[config.mk]
export PLATFORM = asap7
export DESIGN_NAME = imu_bias_cal
export DESIGN_NICKNAME = d
export VERILOG_FILES = /design/src/rtl/imu_bias_cal.sv
export SDC_FILE = /design/constraint.sdc
export NUM_CORES = 1
export LEC_CHECK = 0
export BUFFER_PORTS_ARGS = -buffer_cell BUFx2_ASAP7_75t_R
export CORE_UTILIZATION = 54
export CORNER = BC
export DETAILED_ROUTE_END_ITERATION = 10
export PLACE_DENSITY = 0.9
export SYNTH_ARGS = -nofsm -noshare
export SYNTH_HDL_FRONTEND = slang
export SYNTH_SLANG_ARGS = --single-unit
[constraint.sdc]
# times in ps, capacitances in fF
create_clock -name clk -period 430 [get_ports clk]
set_input_delay 43 -clock clk [delete_from_list [all_inputs] [get_ports clk]]
set_output_delay 43 -clock clk [all_outputs]
set_load 10 [all_outputs]
[src/rtl/imu_bias_cal.sv]
// Gyro bias calibration: averages 2^CAL_SAMPLES_LOG2 stationary samples, then streams
// bias-corrected saturated gyro plus registered accel with 1-cycle latency.
module imu_bias_cal #(
    parameter int CAL_SAMPLES_LOG2 = 6,
    parameter int MOTION_THR       = 2000
) (
    input  logic               clk,
    input  logic               rst_n,
    input  logic               in_valid,
    input  logic signed [15:0] accel_x,
    input  logic signed [15:0] accel_y,
    input  logic signed [15:0] accel_z,
    input  logic signed [15:0] gyro_x,
    input  logic signed [15:0] gyro_y,
    input  logic signed [15:0] gyro_z,
    input  logic               recal,
    output logic signed [15:0] accel_x_out,
    output logic signed [15:0] accel_y_out,
    output logic signed [15:0] accel_z_out,
    output logic signed [15:0] gyro_x_out,
    output logic signed [15:0] gyro_y_out,
    output logic signed [15:0] gyro_z_out,
    output logic               out_valid,
    output logic               cal_done,
    output logic signed [15:0] bias_x,
    output logic signed [15:0] bias_y,
    output logic signed [15:0] bias_z
);
    localparam int AW = 16 + CAL_SAMPLES_LOG2;
    localparam int CW = CAL_SAMPLES_LOG2 + 1;
    localparam logic [0:0]    S_CAL    = 1'b0;
    localparam logic [0:0]    S_RUN    = 1'b1;
    localparam logic [CW-1:0] CNT_LAST = CW'((1 << CAL_SAMPLES_LOG2) - 1);
    localparam logic [16:0]   THR      = 17'(MOTION_THR);

    function automatic logic [16:0] abs17(input logic [15:0] v);
        logic [16:0] e;
        e = {v[15], v};
        return v[15] ? (~e + 17'd1) : e;
    endfunction

    function automatic logic [15:0] sat_sub(input logic [15:0] a, input logic [15:0] b);
        logic [16:0] d;
        d = {a[15], a} - {b[15], b};
        if (d[16] != d[15]) return d[16] ? 16'h8000 : 16'h7fff;
        return d[15:0];
    endfunction

    logic [0:0]        state_q, state_d;
    logic [CW-1:0]     cnt_q, cnt_d;
    logic [AW-1:0]     acc_x_q, acc_x_d, acc_y_q, acc_y_d, acc_z_q, acc_z_d;
    logic [AW-1:0]     sum_x, sum_y, sum_z;
    logic [15:0]       bias_x_q, bias_x_d, bias_y_q, bias_y_d, bias_z_q, bias_z_d;
    logic [15:0]       ax_q, ax_d, ay_q, ay_d, az_q, az_d;
    logic [15:0]       gx_q, gx_d, gy_q, gy_d, gz_q, gz_d;
    logic              out_valid_q, out_valid_d, cal_done_q, cal_done_d;
    logic              motion;

    always_comb begin
        sum_x  = acc_x_q + {{CAL_SAMPLES_LOG2{gyro_x[15]}}, gyro_x};
        sum_y  = acc_y_q + {{CAL_SAMPLES_LOG2{gyro_y[15]}}, gyro_y};
        sum_z  = acc_z_q + {{CAL_SAMPLES_LOG2{gyro_z[15]}}, gyro_z};
        motion = (abs17(gyro_x) > THR) || (abs17(gyro_y) > THR) || (abs17(gyro_z) > THR);

        state_d     = state_q;
        cnt_d       = cnt_q;
        acc_x_d     = acc_x_q;
        acc_y_d     = acc_y_q;
        acc_z_d     = acc_z_q;
        bias_x_d    = bias_x_q;
        bias_y_d    = bias_y_q;
        bias_z_d    = bias_z_q;
        cal_done_d  = cal_done_q;
        out_valid_d = 1'b0;
        ax_d = ax_q;  ay_d = ay_q;  az_d = az_q;
        gx_d = gx_q;  gy_d = gy_q;  gz_d = gz_q;

        if (recal) begin
            state_d    = S_CAL;
            cal_done_d = 1'b0;
            cnt_d      = '0;
            acc_x_d    = '0;
            acc_y_d    = '0;
            acc_z_d    = '0;
        end else if (in_valid) begin
            if (state_q == S_CAL) begin
                if (motion) begin
                    cnt_d   = '0;
                    acc_x_d = '0;
                    acc_y_d = '0;
                    acc_z_d = '0;
                end else if (cnt_q == CNT_LAST) begin
                    // Taking the 16 bits above the fraction is an arithmetic shift (floor).
                    bias_x_d   = sum_x[CAL_SAMPLES_LOG2 +: 16];
                    bias_y_d   = sum_y[CAL_SAMPLES_LOG2 +: 16];
                    bias_z_d   = sum_z[CAL_SAMPLES_LOG2 +: 16];
                    cal_done_d = 1'b1;
                    state_d    = S_RUN;
                    cnt_d      = '0;
                    acc_x_d    = '0;
                    acc_y_d    = '0;
                    acc_z_d    = '0;
                end else begin
                    acc_x_d = sum_x;
                    acc_y_d = sum_y;
                    acc_z_d = sum_z;
                    cnt_d   = cnt_q + 1'b1;
                end
            end else begin
                out_valid_d = 1'b1;
                ax_d = accel_x;
                ay_d = accel_y;
                az_d = accel_z;
                gx_d = sat_sub(gyro_x, bias_x_q);
                gy_d = sat_sub(gyro_y, bias_y_q);
                gz_d = sat_sub(gyro_z, bias_z_q);
            end
        end
    end

    always_ff @(posedge clk or negedge rst_n) begin
        if (!rst_n) begin
            state_q     <= S_CAL;
            cnt_q       <= '0;
            acc_x_q     <= '0;
            acc_y_q     <= '0;
            acc_z_q     <= '0;
            bias_x_q    <= '0;
            bias_y_q    <= '0;
            bias_z_q    <= '0;
            cal_done_q  <= 1'b0;
            out_valid_q <= 1'b0;
            ax_q <= '0;  ay_q <= '0;  az_q <= '0;
            gx_q <= '0;  gy_q <= '0;  gz_q <= '0;
        end else begin
            state_q     <= state_d;
            cnt_q       <= cnt_d;
            acc_x_q     <= acc_x_d;
            acc_y_q     <= acc_y_d;
            acc_z_q     <= acc_z_d;
            bias_x_q    <= bias_x_d;
            bias_y_q    <= bias_y_d;
            bias_z_q    <= bias_z_d;
            cal_done_q  <= cal_done_d;
            out_valid_q <= out_valid_d;
            ax_q <= ax_d;  ay_q <= ay_d;  az_q <= az_d;
            gx_q <= gx_d;  gy_q <= gy_d;  gz_q <= gz_d;
        end
    end

    assign accel_x_out = ax_q;
    assign accel_y_out = ay_q;
    assign accel_z_out = az_q;
    assign gyro_x_out  = gx_q;
    assign gyro_y_out  = gy_q;
    assign gyro_z_out  = gz_q;
    assign out_valid   = out_valid_q;
    assign cal_done    = cal_done_q;
    assign bias_x      = bias_x_q;
    assign bias_y      = bias_y_q;
    assign bias_z      = bias_z_q;
endmodule

[asap7_excerpts/config.mk]
# From asap7/config.mk (excerpt)
# A value set with ?= is a default, which the design's own settings replace.
export DONT_USE_CELLS          = *x1p*_ASAP7* *xp*_ASAP7*
export DONT_USE_CELLS          += SDF* ICG*
export MIN_ROUTING_LAYER       ?= M2
export MIN_CLK_ROUTING_LAYER   ?= M4
export MAX_ROUTING_LAYER       ?= M7
[asap7_excerpts/tech.lef]
# From asap7/lef/asap7_tech_1x_201209.lef (excerpt)
LAYER M1
  TYPE ROUTING ;
  DIRECTION VERTICAL ;
  PITCH 0.036 ;
  WIDTH 0.018 ;
END M1
LAYER M2
  TYPE ROUTING ;
  DIRECTION HORIZONTAL ;
  WIDTH 0.018 ;
  PITCH 0.045 0.036 ;
END M2
LAYER M3
  TYPE ROUTING ;
  DIRECTION VERTICAL ;
  PITCH 0.036 ;
  WIDTH 0.018 ;
END M3
LAYER M4
  TYPE ROUTING ;
  DIRECTION HORIZONTAL ;
  PITCH 0.048 ;
  WIDTH 0.024 ;
END M4
LAYER M5
  TYPE ROUTING ;
  DIRECTION VERTICAL ;
  PITCH 0.048 ;
  WIDTH 0.024 ;
END M5
LAYER M6
  TYPE ROUTING ;
  DIRECTION HORIZONTAL ;
  PITCH 0.064 ;
  WIDTH 0.032 ;
END M6
LAYER M7
  TYPE ROUTING ;
  DIRECTION VERTICAL ;
  PITCH 0.064 ;
  WIDTH 0.032 ;
  TYPE ROUTING ;
  DIRECTION VERTICAL ;
END M7
# From asap7/lef/asap7sc7p5t_28_R_1x_220121a.lef (excerpt)
SITE asap7sc7p5t
  CLASS CORE ;
  SIZE 0.054 BY 0.270 ;
END asap7sc7p5t
[asap7_excerpts/setRC.tcl]
# From asap7/setRC.tcl (excerpt)
# Resistance in kohm and capacitance in fF, per um of wire. Final timing uses extracted values instead.
set_layer_rc -layer M2 -resistance 4.62311E-02 -capacitance 1.84542E-01
set_layer_rc -layer M3 -resistance 3.63251E-02 -capacitance 1.53955E-01
set_layer_rc -layer M4 -resistance 2.03083E-02 -capacitance 1.89434E-01
set_layer_rc -layer M5 -resistance 1.93005E-02 -capacitance 1.71593E-01
set_layer_rc -layer M6 -resistance 1.18619E-02 -capacitance 1.76146E-01
set_layer_rc -layer M7 -resistance 1.25311E-02 -capacitance 1.47030E-01
set_wire_rc -signal -resistance 3.23151E-02 -capacitance 1.73323E-01
set_wire_rc -clock -resistance 5.13971E-02 -capacitance 1.44549E-01
[asap7_excerpts/cells.lib]
/* Excerpt of the cell library that the flow read, with its values unchanged. Cells: for some kinds
   of gate, the type with the most total area after synthesis (run 1). Some cells of the worst setup
   path after layout (run 1) are included. Delay tables are given for some arcs of that path, cut to
   the rows and columns near its slews and loads. Where several tables fit an arc's edges, the
   slowest sets its delay; tables that set no delay on this path are left out. Further tables are
   examples, with their first few index points only. All files have the units and conditions of the
   first. Other cells, attributes and tables are omitted. */
/* asap7/lib/NLDM/asap7sc7p5t_AO_RVT_FF_nldm_211120.lib.gz */
library (asap7sc7p5t_AO_RVT_FF_nldm_211120) {
  delay_model : table_lookup;
  capacitive_load_unit (1,ff);
  leakage_power_unit : "1pW";
  time_unit : "1ps";
  voltage_unit : "1V";
  nom_temperature : 0;
  nom_voltage : 0.77;
  operating_conditions (PVT_0P77V_0C) {
    process : 1;
    temperature : 0;
    voltage : 0.77;
  }
  cell (AO21x1_ASAP7_75t_R) {
    area : 0.08748;
    leakage_power () {
      value : 82.0151;
    }
    pin (Y) {
      direction : output;
      function : "(A1 * A2) + (B)";
    }
    pin (A1) {
      direction : input;
      capacitance : 0.620008;
    }
    pin (A2) {
      direction : input;
      capacitance : 0.634173;
    }
    pin (B) {
      direction : input;
      capacitance : 0.634463;
    }
  }
}
/* asap7/lib/NLDM/asap7sc7p5t_INVBUF_RVT_FF_nldm_220122.lib.gz */
library (asap7sc7p5t_INVBUF_RVT_FF_nldm_211120) {
  lu_table_template (delay_template_7x7_x1) {
    variable_1 : input_net_transition;
    variable_2 : total_output_net_capacitance;
  }
  cell (BUFx3_ASAP7_75t_R) {
    area : 0.08748;
    pin (Y) {
      direction : output;
      function : "A";
      timing () {
        related_pin : "A";
        timing_sense : positive_unate;
        timing_type : combinational;
        cell_rise (delay_template_7x7_x1) {
          index_1 ("20, 40");
          index_2 ("1.44, 2.88, 5.76");
          values ( \
            "15.8255, 17.495, 20.3944", \
            "19.397, 21.1285, 24.0605" \
          );
        }
      }
    }
    pin (A) {
      direction : input;
      capacitance : 0.693513;
    }
  }
  cell (INVx1_ASAP7_75t_R) {
    area : 0.04374;
    leakage_power () {
      value : 32.6162;
    }
    pin (Y) {
      direction : output;
      function : "!A";
    }
    pin (A) {
      direction : input;
      capacitance : 0.683716;
    }
  }
}
/* asap7/lib/NLDM/asap7sc7p5t_OA_RVT_FF_nldm_211120.lib.gz */
library (asap7sc7p5t_OA_RVT_FF_nldm_211120) {
  lu_table_template (delay_template_7x7_x1) {
    variable_1 : input_net_transition;
    variable_2 : total_output_net_capacitance;
  }
  cell (OAI21x1_ASAP7_75t_R) {
    area : 0.11664;
    pin (Y) {
      direction : output;
      function : "(!A1 * !A2) + (!B)";
      timing () {
        related_pin : "A2";
        timing_sense : negative_unate;
        timing_type : combinational;
        cell_rise (delay_template_7x7_x1) {
          index_1 ("5, 10");
          index_2 ("1.44, 2.88, 5.76");
          values ( \
            "9.5004, 13.1941, 20.5259", \
            "10.7015, 14.4116, 21.754" \
          );
        }
      }
    }
    pin (A1) {
      direction : input;
      capacitance : 1.23921;
    }
    pin (A2) {
      direction : input;
      capacitance : 1.07892;
    }
    pin (B) {
      direction : input;
      capacitance : 1.37889;
    }
  }
}
/* asap7/lib/NLDM/asap7sc7p5t_SIMPLE_RVT_FF_nldm_211120.lib.gz */
library (asap7sc7p5t_SIMPLE_RVT_FF_nldm_250407) {
  lu_table_template (delay_template_7x7) {
    variable_1 : input_net_transition;
    variable_2 : total_output_net_capacitance;
  }
  cell (AND2x2_ASAP7_75t_R) {
    area : 0.08748;
    pin (Y) {
      direction : output;
      function : "(A * B)";
      timing () {
        related_pin : "A";
        timing_sense : positive_unate;
        timing_type : combinational;
        cell_fall (delay_template_7x7) {
          index_1 ("5, 10, 20, 40");
          index_2 ("2.88, 5.76, 11.52");
          values ( \
            "17.0451, 20.8803, 27.86", \
            "18.7461, 22.5859, 29.5735", \
            "22.0731, 25.917, 32.9184", \
            "27.4386, 31.3662, 38.4146" \
          );
        }
      }
    }
    pin (A) {
      direction : input;
      capacitance : 0.565527;
    }
    pin (B) {
      direction : input;
      capacitance : 0.577011;
    }
  }
  cell (MAJx2_ASAP7_75t_R) {
    area : 0.13122;
    pin (Y) {
      direction : output;
      function : "(A * B) + (A * C) + (B * C)";
      timing () {
        related_pin : "C";
        timing_sense : positive_unate;
        timing_type : combinational;
        when : "(!A * B)";
        cell_fall (delay_template_7x7) {
          index_1 ("10, 20");
          index_2 ("1.44, 2.88");
          values ( \
            "20.8327, 23.3755", \
            "23.2751, 25.8125" \
          );
        }
      }
    }
    pin (A) {
      direction : input;
      capacitance : 0.660089;
    }
    pin (B) {
      direction : input;
      capacitance : 1.2507;
    }
    pin (C) {
      direction : input;
      capacitance : 1.07706;
    }
  }
  cell (NAND2x1_ASAP7_75t_R) {
    area : 0.08748;
    pin (Y) {
      direction : output;
      function : "(!A) + (!B)";
      timing () {
        related_pin : "A";
        timing_sense : negative_unate;
        timing_type : combinational;
        cell_fall (delay_template_7x7) {
          index_1 ("10, 20, 40");
          index_2 ("1.44, 2.88");
          values ( \
            "8.19198, 11.166", \
            "9.55224, 12.9468", \
            "11.3913, 15.4823" \
          );
        }
      }
    }
    pin (A) {
      direction : input;
      capacitance : 1.07898;
    }
    pin (B) {
      direction : input;
      capacitance : 1.08055;
    }
  }
  cell (XNOR2x2_ASAP7_75t_R) {
    area : 0.16038;
    cell_leakage_power : 154.365;
    leakage_power () {
      value : 154.365;
    }
    pin (Y) {
      direction : output;
      function : "(A * B) + (!A * !B)";
    }
    pin (A) {
      direction : input;
      capacitance : 1.08224;
    }
    pin (B) {
      direction : input;
      capacitance : 1.01434;
    }
  }
}
/* asap7/lib/NLDM/asap7sc7p5t_SEQ_RVT_FF_nldm_220123.lib */
library (asap7sc7p5t_SEQ_RVT_FF_nldm_220123) {
  power_lut_template (passive_power_template_7x1) {
    variable_1 : input_transition_time;
  }
  cell (DFFASRHQNx1_ASAP7_75t_R) {
    area : 0.37908;
    leakage_power () {
      value : 190.671;
    }
    pin (QN) {
      direction : output;
      function : "IQN";
    }
    pin (CLK) {
      direction : input;
      capacitance : 0.503152;
      internal_power () {
        when : "(!D * !RESETN * !SETN * !QN)";
        rise_power (passive_power_template_7x1) {
          index_1 ("5, 10");
          values ( \
            "0.3345, 0.32966" \
          );
        }
      }
    }
    pin (D) {
      direction : input;
      capacitance : 0.623429;
    }
    pin (RESETN) {
      direction : input;
      capacitance : 0.802909;
    }
    pin (SETN) {
      direction : input;
      capacitance : 1.16446;
    }
    ff (IQN,IQNN) {
      clear : "!SETN";
      clocked_on : "CLK";
      next_state : "!D";
      preset : "!RESETN";
    }
  }
}
The excerpt's cells in the synthesized netlist (run 1)
{"cell_type": "DFFASRHQNx1", "count": 220, "area_um2": 83.398}
{"cell_type": "XNOR2x2", "count": 118, "area_um2": 18.925}
{"cell_type": "AO21x1", "count": 158, "area_um2": 13.822}
{"cell_type": "INVx1", "count": 262, "area_um2": 11.460}
{"cell_type": "AND2x2", "count": 126, "area_um2": 11.022}
{"cell_type": "MAJx2", "count": 66, "area_um2": 8.661}
{"cell_type": "OAI21x1", "count": 46, "area_um2": 5.365}
{"cell_type": "NAND2x1", "count": 41, "area_um2": 3.587}
{"cell_type": "BUFx3", "count": 10, "area_um2": 0.875}
{"cell_type": "other types (42)", "count": 727, "area_um2": 82.085}
{"cell_type": "all cells", "count": 1774, "area_um2": 239.199}

Cell delays on the worst setup path of the routed design (run 1)
Loads are pin plus wire capacitance. Wire resistance can move a delay away from a plain table lookup.
{"block": "layout_path_start", "kind": "reg2reg", "launch_clk_at_ps": 74.3}
{"cell_type": "DFFASRHQNx1", "pins": "CLK -> QN", "edge_in_out": "rise -> fall", "wire_delay_in_ps": 0.0, "input_transition_ps": 12.6, "fanout": 5, "load_fF": 3.70, "cell_delay_ps": 51.6}
{"cell_type": "OA222x2", "pins": "C1 -> Y", "edge_in_out": "fall -> fall", "wire_delay_in_ps": 0.2, "input_transition_ps": 31.8, "fanout": 1, "load_fF": 1.13, "cell_delay_ps": 30.3}
{"cell_type": "OR3x1", "pins": "B -> Y", "edge_in_out": "fall -> fall", "wire_delay_in_ps": 0.2, "input_transition_ps": 9.3, "fanout": 3, "load_fF": 3.30, "cell_delay_ps": 27.8}
{"cell_type": "OA211x2", "pins": "B -> Y", "edge_in_out": "fall -> fall", "wire_delay_in_ps": 0.5, "input_transition_ps": 21.8, "fanout": 2, "load_fF": 1.95, "cell_delay_ps": 31.9}
{"cell_type": "AOI211x1", "pins": "B -> Y", "edge_in_out": "fall -> rise", "wire_delay_in_ps": 0.2, "input_transition_ps": 12.6, "fanout": 1, "load_fF": 1.20, "cell_delay_ps": 12.9}
{"cell_type": "NOR2x1", "pins": "B -> Y", "edge_in_out": "rise -> fall", "wire_delay_in_ps": 0.1, "input_transition_ps": 17.9, "fanout": 2, "load_fF": 2.32, "cell_delay_ps": 13.3}
{"cell_type": "MAJx2", "pins": "C -> Y", "edge_in_out": "fall -> fall", "wire_delay_in_ps": 0.1, "input_transition_ps": 17.0, "fanout": 2, "load_fF": 1.47, "cell_delay_ps": 22.6}
{"cell_type": "OA211x2", "pins": "A2 -> Y", "edge_in_out": "fall -> fall", "wire_delay_in_ps": 0.1, "input_transition_ps": 9.8, "fanout": 1, "load_fF": 0.67, "cell_delay_ps": 22.0}
{"cell_type": "OA22x2", "pins": "B1 -> Y", "edge_in_out": "fall -> fall", "wire_delay_in_ps": 0.1, "input_transition_ps": 9.2, "fanout": 2, "load_fF": 2.30, "cell_delay_ps": 21.3}
{"cell_type": "MAJx2", "pins": "C -> Y", "edge_in_out": "fall -> fall", "wire_delay_in_ps": 0.1, "input_transition_ps": 11.4, "fanout": 1, "load_fF": 1.12, "cell_delay_ps": 20.6}
{"cell_type": "OAI21x1", "pins": "A2 -> Y", "edge_in_out": "fall -> rise", "wire_delay_in_ps": 0.1, "input_transition_ps": 8.9, "fanout": 1, "load_fF": 2.62, "cell_delay_ps": 13.3}
{"cell_type": "FAx1", "pins": "CI -> CON", "edge_in_out": "rise -> fall", "wire_delay_in_ps": 0.6, "input_transition_ps": 21.2, "fanout": 3, "load_fF": 2.78, "cell_delay_ps": 24.3}
{"cell_type": "FAx1", "pins": "CON -> SN", "edge_in_out": "fall -> rise", "wire_delay_in_ps": 0.0, "input_transition_ps": 39.6, "fanout": 1, "load_fF": 0.87, "cell_delay_ps": 17.4}
{"cell_type": "BUFx3", "pins": "A -> Y", "edge_in_out": "rise -> rise", "wire_delay_in_ps": 0.1, "input_transition_ps": 29.9, "fanout": 3, "load_fF": 3.50, "cell_delay_ps": 19.7}
{"cell_type": "NAND2x1", "pins": "A -> Y", "edge_in_out": "rise -> fall", "wire_delay_in_ps": 0.6, "input_transition_ps": 11.3, "fanout": 2, "load_fF": 1.50, "cell_delay_ps": 8.4}
{"cell_type": "AND2x2", "pins": "A -> Y", "edge_in_out": "fall -> fall", "wire_delay_in_ps": 0.2, "input_transition_ps": 17.8, "fanout": 12, "load_fF": 10.92, "cell_delay_ps": 30.4}
{"cell_type": "OA21x2", "pins": "B -> Y", "edge_in_out": "fall -> fall", "wire_delay_in_ps": 1.1, "input_transition_ps": 33.7, "fanout": 1, "load_fF": 1.74, "cell_delay_ps": 20.7}
{"cell_type": "AOI21x1", "pins": "B -> Y", "edge_in_out": "fall -> rise", "wire_delay_in_ps": 0.3, "input_transition_ps": 9.1, "fanout": 1, "load_fF": 0.93, "cell_delay_ps": 9.3}
{"block": "layout_path_end", "t_arrival_ps": 476.8, "t_required_ps": 488.9, "slack_ps": 12.0}

==> out/qor.yml, run 1 <==
sta:
  hold_viol: 3
  maxSlewHeadroom_pct: 0.8395
  max_freq_ghz: 2.393
  post-route-period-util_pct: 97.20
  rsz0062_at_grt: "no"
  whs_ps: -7.242
  drv_slew: 0
  min_period_ps: 418.0
  setup_viol_count_final: 0
  fin_skew_ps: 6.653
  max_slew.worst_pin.slew_ps: 317.3
routing:
  wl_per_cell_um: 2.325
  first_pass_iters: 4
  route.vias.total: 18590
  drt_drc_violations_left: 0
  drt-initial-drc-count: 609
  antenna_left: 0
  routed_wl_um: 5684
  viasPerCell: 7.602
final_layout:
  syn2layout_area_growth_pct: 16.65
  largestRegisters: "acc_x_q (22), acc_y_q (22), acc_z_q (22)"
  drive_gt1_share_pct: 43.04
  multi_input_area_um2: 134.2
  final_net_count: 2384
  area.sequential_um2: 83.40
  antenna_cells: 0
  finish.instance_area_um2: 279.0
  fin_util_pct: 63.89
  n_fill_cell: 1924
placed_design:
  port_buffers: 245
  hpwlAfterDp_um: 4269
  gp_congestion: 0.6042
  place_area_um2: 266.4
flow_run:
  maxCapViolations: 0
synth:
  synth_comb_area_leader: "compound AO/OA/AOI/OAI gates"
  yosys.area_share.adder_pct: 4.645
  yosys_warnings: 1
  synthXorXnorAreaFrac_pct: 12.14
  synthMostInstantiatedCell: "INVx1"
  synth-main-ff-cell: "DFFASRHQNx1"
  synth.distinct_cells: 51
  avgSynthCellArea_um2: 0.1348
  synthCells: 1774
  synth_top_area_share_pct: 34.87
  synth.area.top_cells: "DFFASRHQNx1 (35%), XNOR2x2 (7.9%), AO21x1 (5.8%)"
  synth-async-reset-ratio_pct: 100.0
  yosysSeqAreaShare_pct: 34.87
  syn-cell-area_um2: 239.2
  yosys.area.top_type: "DFFASRHQNx1"
  yosys.area_share.simple_pct: 15.96
  synth_compound_area_share_pct: 23.35
  synth.ff_latch_count: 220
  synth_commonest_cells: "INVx1 (262), DFFASRHQNx1 (220), AO21x1 (158)"
clock_tree:
  cts-root-buf: "BUFx4"
  clockBufferDepth: 3
  path_clk_slew_ps: 13
  cts_max_level: 1
  numCtsBuffers: 26
  cts.sinks: 220
  cts_tree: "built"
  clock_latency_ps: 76
floorplanning:
  start_util_pct: 54.77
  die_x_um: 23.05
  core_area_um2: 436.7
  pin_count: 246
  fp.dieH_um: 23.05
  std_cell_rows: 77
  die-area_um2: 531.1
critical_path:
  crit_path_start_kind: "register"
  worstPathRequired_ps: 489
  cp_cell_sequence: "OA222x2, OR3x1, OA211x2, AOI211x1, NOR2x1, MAJx2, OA211x2, OA22x2, MAJx2, OAI21x1, FAx1, BUFx3, NAND2x1, AND2x2, OA21x2, AOI21x1"
  critPathCaptureType: "register"
  worst_path_largest_cell_delay_ps: 52
  cp.arrival_ps: 477
  rrSetupSlack_ps: 12
  critPathKind: "register to register"
  cp_slowest_cell: "DFFASRHQNx1"
  worst-path-max-fanout: 12
status:
  outcome: "finished, violations left"
  violations: "negative hold slack"
global_routing:
  grt_max_degree: 99
  grt_first_pass_wirelength_um: 8723
  first_global_vias: 16490
  track_usage_pct: 12.46
  gr-total-overflow: 0
power:
  leakagePower_nw: 171.4
  ir_drop_mv: 3.246
  powerDensity_nw_per_um2: 5931
min_path:
  min_path_type: "input pin to async pin"
-- layout by cell type (no fill, tap or decap), types with 49 or more instances in the layout --
| cell type | instances |
|---|---|
| DFFASRHQNx1 | 220 |
| AOI21x1 | 49 |
| XOR2x2 | 63 |
| MAJx2 | 66 |
| XNOR2x2 | 118 |
| BUFx2 | 304 |
| AND3x1 | 68 |
| AND2x2 | 126 |
| TIEHIx1 | 220 |
| INVx1 | 260 |
| AO21x1 | 157 |
| OA21x2 | 64 |
| NOR2x1 | 57 |
| BUFx3 | 55 |
-- worst paths after layout --
| kind | start | endpoint | depth (start not counted) |
|---|---|---|---|
| max in group asynchronous | rst_n | acc_z_q[2]$_DFFE_PN0P_ | 3 |
| min | rst_n | acc_y_q[15]$_DFFE_PN0P_ | 2 |
| min reg2reg | acc_y_q[21]$_DFFE_PN0P_ | acc_y_q[21]$_DFFE_PN0P_ | 1 |
| min in group clk | gyro_y[0] | acc_y_q[0]$_DFFE_PN0P_ | 4 |
| max | bias_x[2]$_DFFE_PN0P_ | gyro_x_out[10]$_DFFE_PN0P_ | 16 |
| max reg2reg | bias_x[2]$_DFFE_PN0P_ | gyro_x_out[10]$_DFFE_PN0P_ | 16 |
-- metrics by stage --
step                TNS, ps  worst slack (ps)  instances  power (mW)
floorplan                 0            0.7514       1993      0.8319
global placement     -11.61            -6.445       2332      0.9058
detailed placement   -100.1            -16.36       2332      0.9105
CTS                       0             5.833       2431       1.649
global route              0             4.342       2445       1.697
finish                    0             12.03       2445       1.655
-- where the power goes --
group	leakage [nW]	internal (mW)	switching, mW
Clock	6.65	0.444	0.291
Combinational	141	0.167	0.231
Sequential	23.7	0.511	0.0101
Total	171	1.12	0.532
-- worst max-delay path, delay by kind of cell, from the launching register on --
kind,cells,cell delay [ps]
compound gates,8,162
buf+inv,1,20
fa+ha+maj,3,85
flops,1,52
simple gates,4,80
-- logic make-up (layout without fill, tap and decap cells) --
logic type,after synthesis,count (layout)
AO/OA/AOI/OAI,498,498
buffers and inverters,377,675
XOR/XNOR,181,181
AND/OR/NAND/NOR,419,419
adder cells (fa/ha/maj),78,78
flip-flops,220,220
other,1,220
-- layout make-up --
cell class,instances,share of cell area [%]
tie,220,3.449
multi-input combinational,1176,48.11
clock inverter,5,0.1411
clock buffer,42,2.592
tap,154,1.609
inverter,262,4.117
sequential,220,29.89
timing repair buffer,366,10.10
-- per-layer routing --
| metal | wire length, um | vias up | global-route usage, % |
|---|---|---|---|
| M2 | 1863 | 10090 | 29.89 |
| M1 | - | 6685 | - |
| M7 | 0 | - | 0 |
| M6 | 0 | 0 | 0 |
| M3 | 2763 | 1628 | 25.12 |
| M4 | 829 | 186 | 2.749 |
| M5 | 228 | 0 | 3.321 |
-- timing repair --
action / in CTS / in global routing
setup buffers: 2 / 7
resized for setup: 0 / 2
pin swaps: 0 / 2
hold buffers: 50 / 7
endpoints found under the hold margin: 49 / 13
endpoints found under the setup margin: 13 / 30
No activity file was read; power rests on OpenSTA's default activity.
==> inputs of run 2 (changes only) <==
--- a/config.mk
+++ b/config.mk
@@ -7,7 +7,8 @@
 export LEC_CHECK = 0
-export BUFFER_PORTS_ARGS = -buffer_cell BUFx2_ASAP7_75t_R
-export CORE_UTILIZATION = 54
+export CORE_UTILIZATION = 58
 export CORNER = BC
+export CTS_CLUSTER_DIAMETER = 40
 export DETAILED_ROUTE_END_ITERATION = 10
-export PLACE_DENSITY = 0.9
+export DONT_BUFFER_PORTS = 1
+export PLACE_DENSITY = 0.89
 export SYNTH_ARGS = -nofsm -noshare
==> constraint.sdc (replaced) <==
# times in ps, capacitances in fF
create_clock -name clk -period 430 [get_ports clk]
set_input_delay 21.5 -clock clk [delete_from_list [all_inputs] [get_ports clk]]
set_output_delay 21.5 -clock clk [all_outputs]
set_load 10 [all_outputs]
==> run 2 against run 1 <==
  * The flow now finishes without violations
  * Hold slack improved by 10 ps
  * Register-to-register slack got worse by 2 ps
  * Cell area about the same
  * Combinational power decreased by 2%
  * Sequential share of layout area about the same
  * Critical path depth unchanged
  * Maximum frequency decreased by 0.58%
  * Sequential cell count unchanged
  * Critical path type unchanged
  * Setup slack got worse by 2.4 ps
==> out/qor.yml, run 2 (same netlist as run 1, synthesis figures left out) <==
critical_path:
  r2r-start: "bias_x[2]$_DFFE_PN0P_"
  r2r.worst_path.cells: 16  # unchanged
  critPathKind: "register to register"
  rrSetupSlack_ps: 10  # -2 ps
  worstPathRequired_ps: 489  # about the same
  worst_r2r_endpoint: "gyro_x_out[9]$_DFFE_PN0P_"
  worst_path_largest_cell_delay_ps: 54  # +2 ps
  critPathCaptureType: "register"
  worst-path-max-fanout: 12  # unchanged
  cp.arrival_ps: 480  # +3 ps
  cp_cell_sequence: "OA222x2, OR3x1, OA211x2, AOI211x1, NOR2x1, MAJx2, OA211x2, OA22x2, MAJx2, OAI21x1, FAx1, BUFx3, NAND2x1, AND2x2, OA21x2, AOI21x1"
  cp-endpoint: "gyro_x_out[9]$_DFFE_PN0P_"
  cp_slowest_cell: "DFFASRHQNx1"
  crit_path_start_kind: "register"
  crit_path_start: "bias_x[2]$_DFFE_PN0P_"
global_routing:
  gr-total-overflow: 0  # unchanged
  grt_first_pass_wirelength_um: 9761  # +12%
  grt_max_degree: 203  # +110%
  track_usage_pct: 15.10  # +2.6 points
  first_global_vias: 17330  # +5.0%
final_layout:
  layout_common_cells: "BUFx2 (358), INVx1 (260), DFFASRHQNx1 (220), TIEHIx1 (220), AO21x1 (157)"
  fin_util_pct: 68.94  # +5.0 points
  drive_gt1_share_pct: 43.32  # +0.28 points
  finalNonFillerCells: 2454  # +0.37%
  layout_commonest_cell: "BUFx2"
  n_fill_cell: 1662  # -14%
  multi_input_area_um2: 134.3  # about the same
  antenna_cells: 0  # unchanged
  syn2layout_area_growth_pct: 16.61  # about the same
  area.sequential_um2: 83.40  # unchanged
  finish.instance_area_um2: 278.9  # about the same
  largestRegisters: "acc_x_q (22), acc_y_q (22), acc_z_q (22)"
  final_net_count: 2400  # +0.67%
power:
  p_comb_share_pct: 24.4  # +0.4 points
  leakagePower_nw: 168.4  # -1.7%
  switching_share_pct: 32.20  # +0.060 points
  ir_drop_mv: 2.658  # -18%
  finalPower_mw: 1.596  # -3.6%
  power.share.sequential_pct: 32.7  # +1.2 points
  pwr-share-clk_pct: 42.8  # -1.7 points
  switchingPower_mw: 0.5139  # -3.4%
  p_int_mw: 1.082  # -3.7%
  powerDensity_nw_per_um2: 5721  # -3.5%
floorplanning:
  core_area_um2: 404.6  # -7.4%
  pin_count: 246  # unchanged
  die_x_um: 22.31  # -3.2%
  std_cell_rows: 74  # -3.9%
  start_util_pct: 59.12  # +4.3 points
  die-area_um2: 497.6  # -6.3%
  fp.dieH_um: 22.31  # -3.2%
placed_design:
  gp_congestion: 0.6075  # +0.55%
  dp.cells: 2043  # -12%
  dp_slack_ps: -13.72  # +2.642 ps
  place_area_um2: 244.5  # -8.2%
  port_buffers: 0  # -100%
  hpwlAfterDp_um: 4004  # -6.2%
sta:
  fin_tns_setup_ps: 0  # unchanged
  setup_slack_ps: 9.593  # -2.440 ps
  min_period_ps: 420.4  # +2.440 ps
  max_freq_ghz: 2.379  # -0.58%
  fin_skew_ps: 5.687  # -0.9662 ps
  whs_ps: 2.911  # +10.15 ps
  post-route-period-util_pct: 97.77  # +0.57 points
  setup_viol_count_final: 0  # unchanged
  hold_viol: 0  # -3
  drv_slew: 0  # unchanged
  rsz0062_at_grt: "no"
  max_slew.worst_pin.slew_ps: 232.4  # -84.89 ps
  maxSlewHeadroom_pct: 27.37  # +27 points
routing:
  viasPerCell: 8.012  # +5.4%
  routed_wl_um: 6561  # +15%
  route.vias.total: 19660  # +5.8%
  drt-initial-drc-count: 514  # -16%
  antenna_left: 0  # unchanged
  first_pass_iters: 4  # unchanged
  wl_per_cell_um: 2.674  # +15%
  drt_drc_violations_left: 0  # unchanged
clock_tree:
  clockBufferDepth: 3  # unchanged
  cts.sinks: 220  # unchanged
  cts_tree: "built"
  clock_latency_ps: 76  # about the same
  numCtsBuffers: 26  # unchanged
  cts_max_level: 1  # unchanged
  cts-root-buf: "BUFx4"
  path_clk_slew_ps: 12  # about the same
status:
  outcome: "finished clean"
min_path:
  min_path_type: "input pin to register"
flow_run:
  maxCapViolations: 0  # unchanged
-- run 2: cell count changes in the layout (fill, tap and decap cells not counted), moves of 2 or more --
cell | previous run | this run
INVx3 | 4 | 1
BUFx2 | 304 | 358
BUFx8 | 29 | 34
BUFx6f | 9 | 1
BUFx16f | 0 | 2
BUFx3 | 55 | 27
BUFx12 | 7 | 1
-- run 2: cell type report --
type                       count  share of cell area [%]
multi-input combinational   1177                   48.15
sequential                   220                   29.90
timing repair buffer         381                   10.34
inverter                     262                   4.119
tie                          220                   3.450
clock buffer                  45                   2.472
tap                          148                   1.547
clock inverter                 1                 0.02614
-- run 2: worst min path at each step --
stage,startpoint,endpoint,slack [ps],cells after the start
global placement,rst_n,acc_y_q[16]$_DFFE_PN0P_,20,0
detailed placement,rst_n,acc_y_q[16]$_DFFE_PN0P_,18,0
CTS,gyro_z[12],gyro_z_out[14]$_DFFE_PN0P_,0.04,5
finish,gyro_z[1],gyro_z_out[3]$_DFFE_PN0P_,3,5
floorplan,rst_n,acc_x_q[0]$_DFFE_PN0P_,5,0
global route,gyro_y[11],gyro_y_out[12]$_DFFE_PN0P_,-0.05,5
-- run 2: repair_timing --
action | in CTS | in global routing
hold endpoints to repair | 425 | 45
hold buffers | 342 | 9
gates cloned | 0 | 1
setup buffers | 2 | 9
setup endpoints to repair | 14 | 34
pin swaps | 0 | 2
-- run 2: power by group through the flow --
stage	logic (mW)	registers [mW]	clock network (mW)
finish	0.390	0.522	0.683
global route	0.401	0.523	0.710
CTS	0.373	0.523	0.682
detailed placement	0.286	0.534	0
global placement	0.283	0.533	0
floorplan	0.301	0.531	0
-- run 2: worst max-delay path: cells and delay by family (launching register included) --
family	cells	cell delay, ps
AOI/OAI and AO/OA	8	166
adders and majority gates	3	81
buffers and inverters	1	20
DFF	1	54
and+or+nand+nor	4	80
-- run 2: per-layer routing --
layer	vias to the layer above	GRT usage, %	routed length, um
M4	299	5.306	1174
M2	10410	33.10	1843
M1	6718	-	-
M7	-	0	0
M5	0	4.874	362
M6	0	0	0
M3	2235	30.83	3181
==> inputs of run 3 (changes only) <==
CORE_UTILIZATION = 65   (was 58)
PLACE_DENSITY = 0.94   (was 0.89)
clock period = 544 ps   (was 430 ps; I/O delays follow)
==> run 3 against run 2 <==
  * Clock power is 16% lower
  * Global-route usage is 1.5 points higher
  * Critical path type unchanged
  * Die area is 9.8% lower
  * Largest power group unchanged
  * Largest cell class unchanged
  * Clock skew is 0.30 ps lower
  * Critical path depth is 1 higher
  * Cell area is 1.7% lower
  * Register-to-register slack better by 55 ps
  * Hold slack worse by 0.61 ps
==> out/qor.yml, run 3 (same netlist as run 1, synthesis figures left out) <==
status:
  outcome: "finished clean"
sta:
  max_freq_ghz: 2.085  # -12%
  post-route-period-util_pct: 88.16  # -9.6 points
  maxSlewHeadroom_pct: 16.96  # -10 points
  drv_slew: 0  # unchanged
  max_slew.worst_pin.slew_ps: 265.7  # +33.31 ps
  min_period_ps: 479.6  # +59.16 ps
  hold_viol: 0  # unchanged
  rsz0062_at_grt: "no"
  fin_tns_setup_ps: 0  # unchanged
  setup_viol_count_final: 0  # unchanged
  fin_skew_ps: 5.387  # -0.2995 ps
final_layout:
  layout_commonest_cell: "BUFx2"
  final_net_count: 2338  # -2.6%
  antenna_cells: 0  # unchanged
  drive_gt1_share_pct: 41.81  # -1.5 points
  n_fill_cell: 1343  # -19%
  multi_input_area_um2: 134.2  # about the same
  finalNonFillerCells: 2386  # -2.8%
  layout_common_cells: "BUFx2 (321), INVx1 (261), DFFASRHQNx1 (220), TIEHIx1 (220), AO21x1 (157)"
  area.sequential_um2: 83.40  # unchanged
  largestRegisters: "acc_x_q (22), acc_y_q (22), acc_z_q (22)"
  syn2layout_area_growth_pct: 14.64
clock_tree:
  cts.sinks: 220  # unchanged
  cts_tree: "built"
  clockBufferDepth: 3  # unchanged
  path_clk_slew_ps: 13  # about the same
  clock_latency_ps: 74  # about the same
  numCtsBuffers: 26  # unchanged
  cts-root-buf: "BUFx4"
  cts_max_level: 1  # unchanged
floorplanning:
  die-area_um2: 448.7  # -9.8%
  fp.dieH_um: 21.18  # -5.0%
  std_cell_rows: 70  # -5.4%
  die_x_um: 21.18  # -5.0%
  start_util_pct: 66.21  # +7.1 points
  core_area_um2: 361.3  # -11%
  pin_count: 246  # unchanged
power:
  p_comb_share_pct: 23.1  # -1.3 points
  p_int_mw: 0.8740  # -19%
  powerDensity_nw_per_um2: 4695  # -18%
  pwr-share-clk_pct: 44.8  # +2.0 points
  leakagePower_nw: 164.5  # -2.3%
  power.share.sequential_pct: 32.1  # -0.6 points
  switching_share_pct: 32.10  # -0.11 points
  switchingPower_mw: 0.4132  # -20%
  ir_drop_mv: 1.779  # -33%
critical_path:
  worstPathRequired_ps: 604  # +115 ps
  cp.arrival_ps: 540  # +60 ps
  worst-path-max-fanout: 13  # +1
  critPathKind: "register to register"
  crit_path_start_kind: "register"
  critPathCaptureType: "register"
routing:
  first_pass_iters: 5  # +1
  wl_per_cell_um: 2.670  # -0.14%
  antenna_left: 0  # unchanged
  drt_drc_violations_left: 0  # unchanged
  routed_wl_um: 6370  # -2.9%
  drt-initial-drc-count: 572  # +11%
  viasPerCell: 8.158  # +1.8%
  route.vias.total: 19460  # -1.0%
global_routing:
  grt_max_degree: 209  # +3.0%
  first_global_vias: 17200  # -0.73%
  grt_first_pass_wirelength_um: 9605  # -1.6%
  track_usage_pct: 16.55  # +1.5 points
  gr-total-overflow: 0  # unchanged
placed_design:
  dp.cells: 2020  # -1.1%
  gp_congestion: 0.6171  # +1.6%
  hpwlAfterDp_um: 3893  # -2.8%
  port_buffers: 0  # unchanged
flow_run:
  maxCapViolations: 0  # unchanged
min_path:
  min_path_type: "input pin to register"
-- run 3: cell types whose count changed in the layout (fill, tap and decap cells not counted), moves of 2 or more --
cell	delta
BUFx2	-37
BUFx8	-6
BUFx12	+6
BUFx3	-25
INVx3	+2
-- run 3: path summary, 6_finish.rpt --
kind                                               to                     from  slack, ps  cells after the start
max                         gyro_x_out[6]$_DFFE_PN0P_    bias_x[0]$_DFFE_PN0P_         64                     17
min                           acc_z_q[10]$_DFFE_PN0P_                gyro_z[9]          2                      4
max reg2reg                 gyro_x_out[6]$_DFFE_PN0P_    bias_x[0]$_DFFE_PN0P_         64                     17
min reg2reg                   acc_y_q[21]$_DFFE_PN0P_  acc_y_q[21]$_DFFE_PN0P_         39                      1
max in group asynchronous  accel_x_out[0]$_DFFE_PN0P_                    rst_n        379                      8
min in group asynchronous     acc_y_q[12]$_DFFE_PN0P_                    rst_n         12                      6
-- run 3: power by group through the flow --
stage                     logic [mW]  registers, mW  clock network (mW)
final                          0.298          0.413               0.577
after CTS                      0.287          0.413               0.572
after detailed placement       0.225          0.422                   0
after global routing           0.306          0.413               0.597
after floorplan                0.238          0.420                   0
after global placement         0.223          0.421                   0
-- run 3: timing repair --
action	in CTS	in global routing
hold endpoints to repair	412	36
setup buffers	0	0
hold buffers	311	5
-- run 3: routing by layer --
layer / track usage [%] / routed length [um]
M7: 0.3861 / 17
M6: 0 / 5
M5: 4.910 / 319
M4: 6.429 / 1250
M3: 33.51 / 3059
M2: 36.27 / 1717
-- run 3: layout make-up --
type	instances	share of cell area [%]
Multi-Input combinational cell	1176	48.93
Timing Repair Buffer	320	8.736
Tap cell	140	1.489
Clock inverter	5	0.1489
Sequential cell	220	30.41
Clock buffer	43	2.589
Tie cell	220	3.509
Inverter	262	4.184
-- run 3: stage by stage --
step                setup slack [ps]  total power [mW]  utilization (%)  instance area [um2]  hold WS [ps]
floorplan                      120.1            0.6574                -                248.8         10.30
global placement               107.0            0.6441            67.24                242.9         24.07
detailed placement             97.65            0.6471            67.24                242.9         21.41
CTS                            80.64             1.272            75.62                273.2       0.06826
global route                   56.34             1.315            75.90                274.2        0.3333
finish                         64.43             1.287            75.90                274.2         2.299
-- run 3: critical path: stages (launching register included) --
cell and delay, ps:
DFFASRHQNx1 54, OA222x2 28, OR3x1 27, OA211x2 34
AOI211x1 13, NOR2x1 15, MAJx2 23, OA211x2 22
OA22x2 21, MAJx2 21, OAI21x1 14, FAx1 58
BUFx3 22, NOR2x1 31, OR3x1 34, BUFx2 16
AOI22x1 9, BUFx2 17
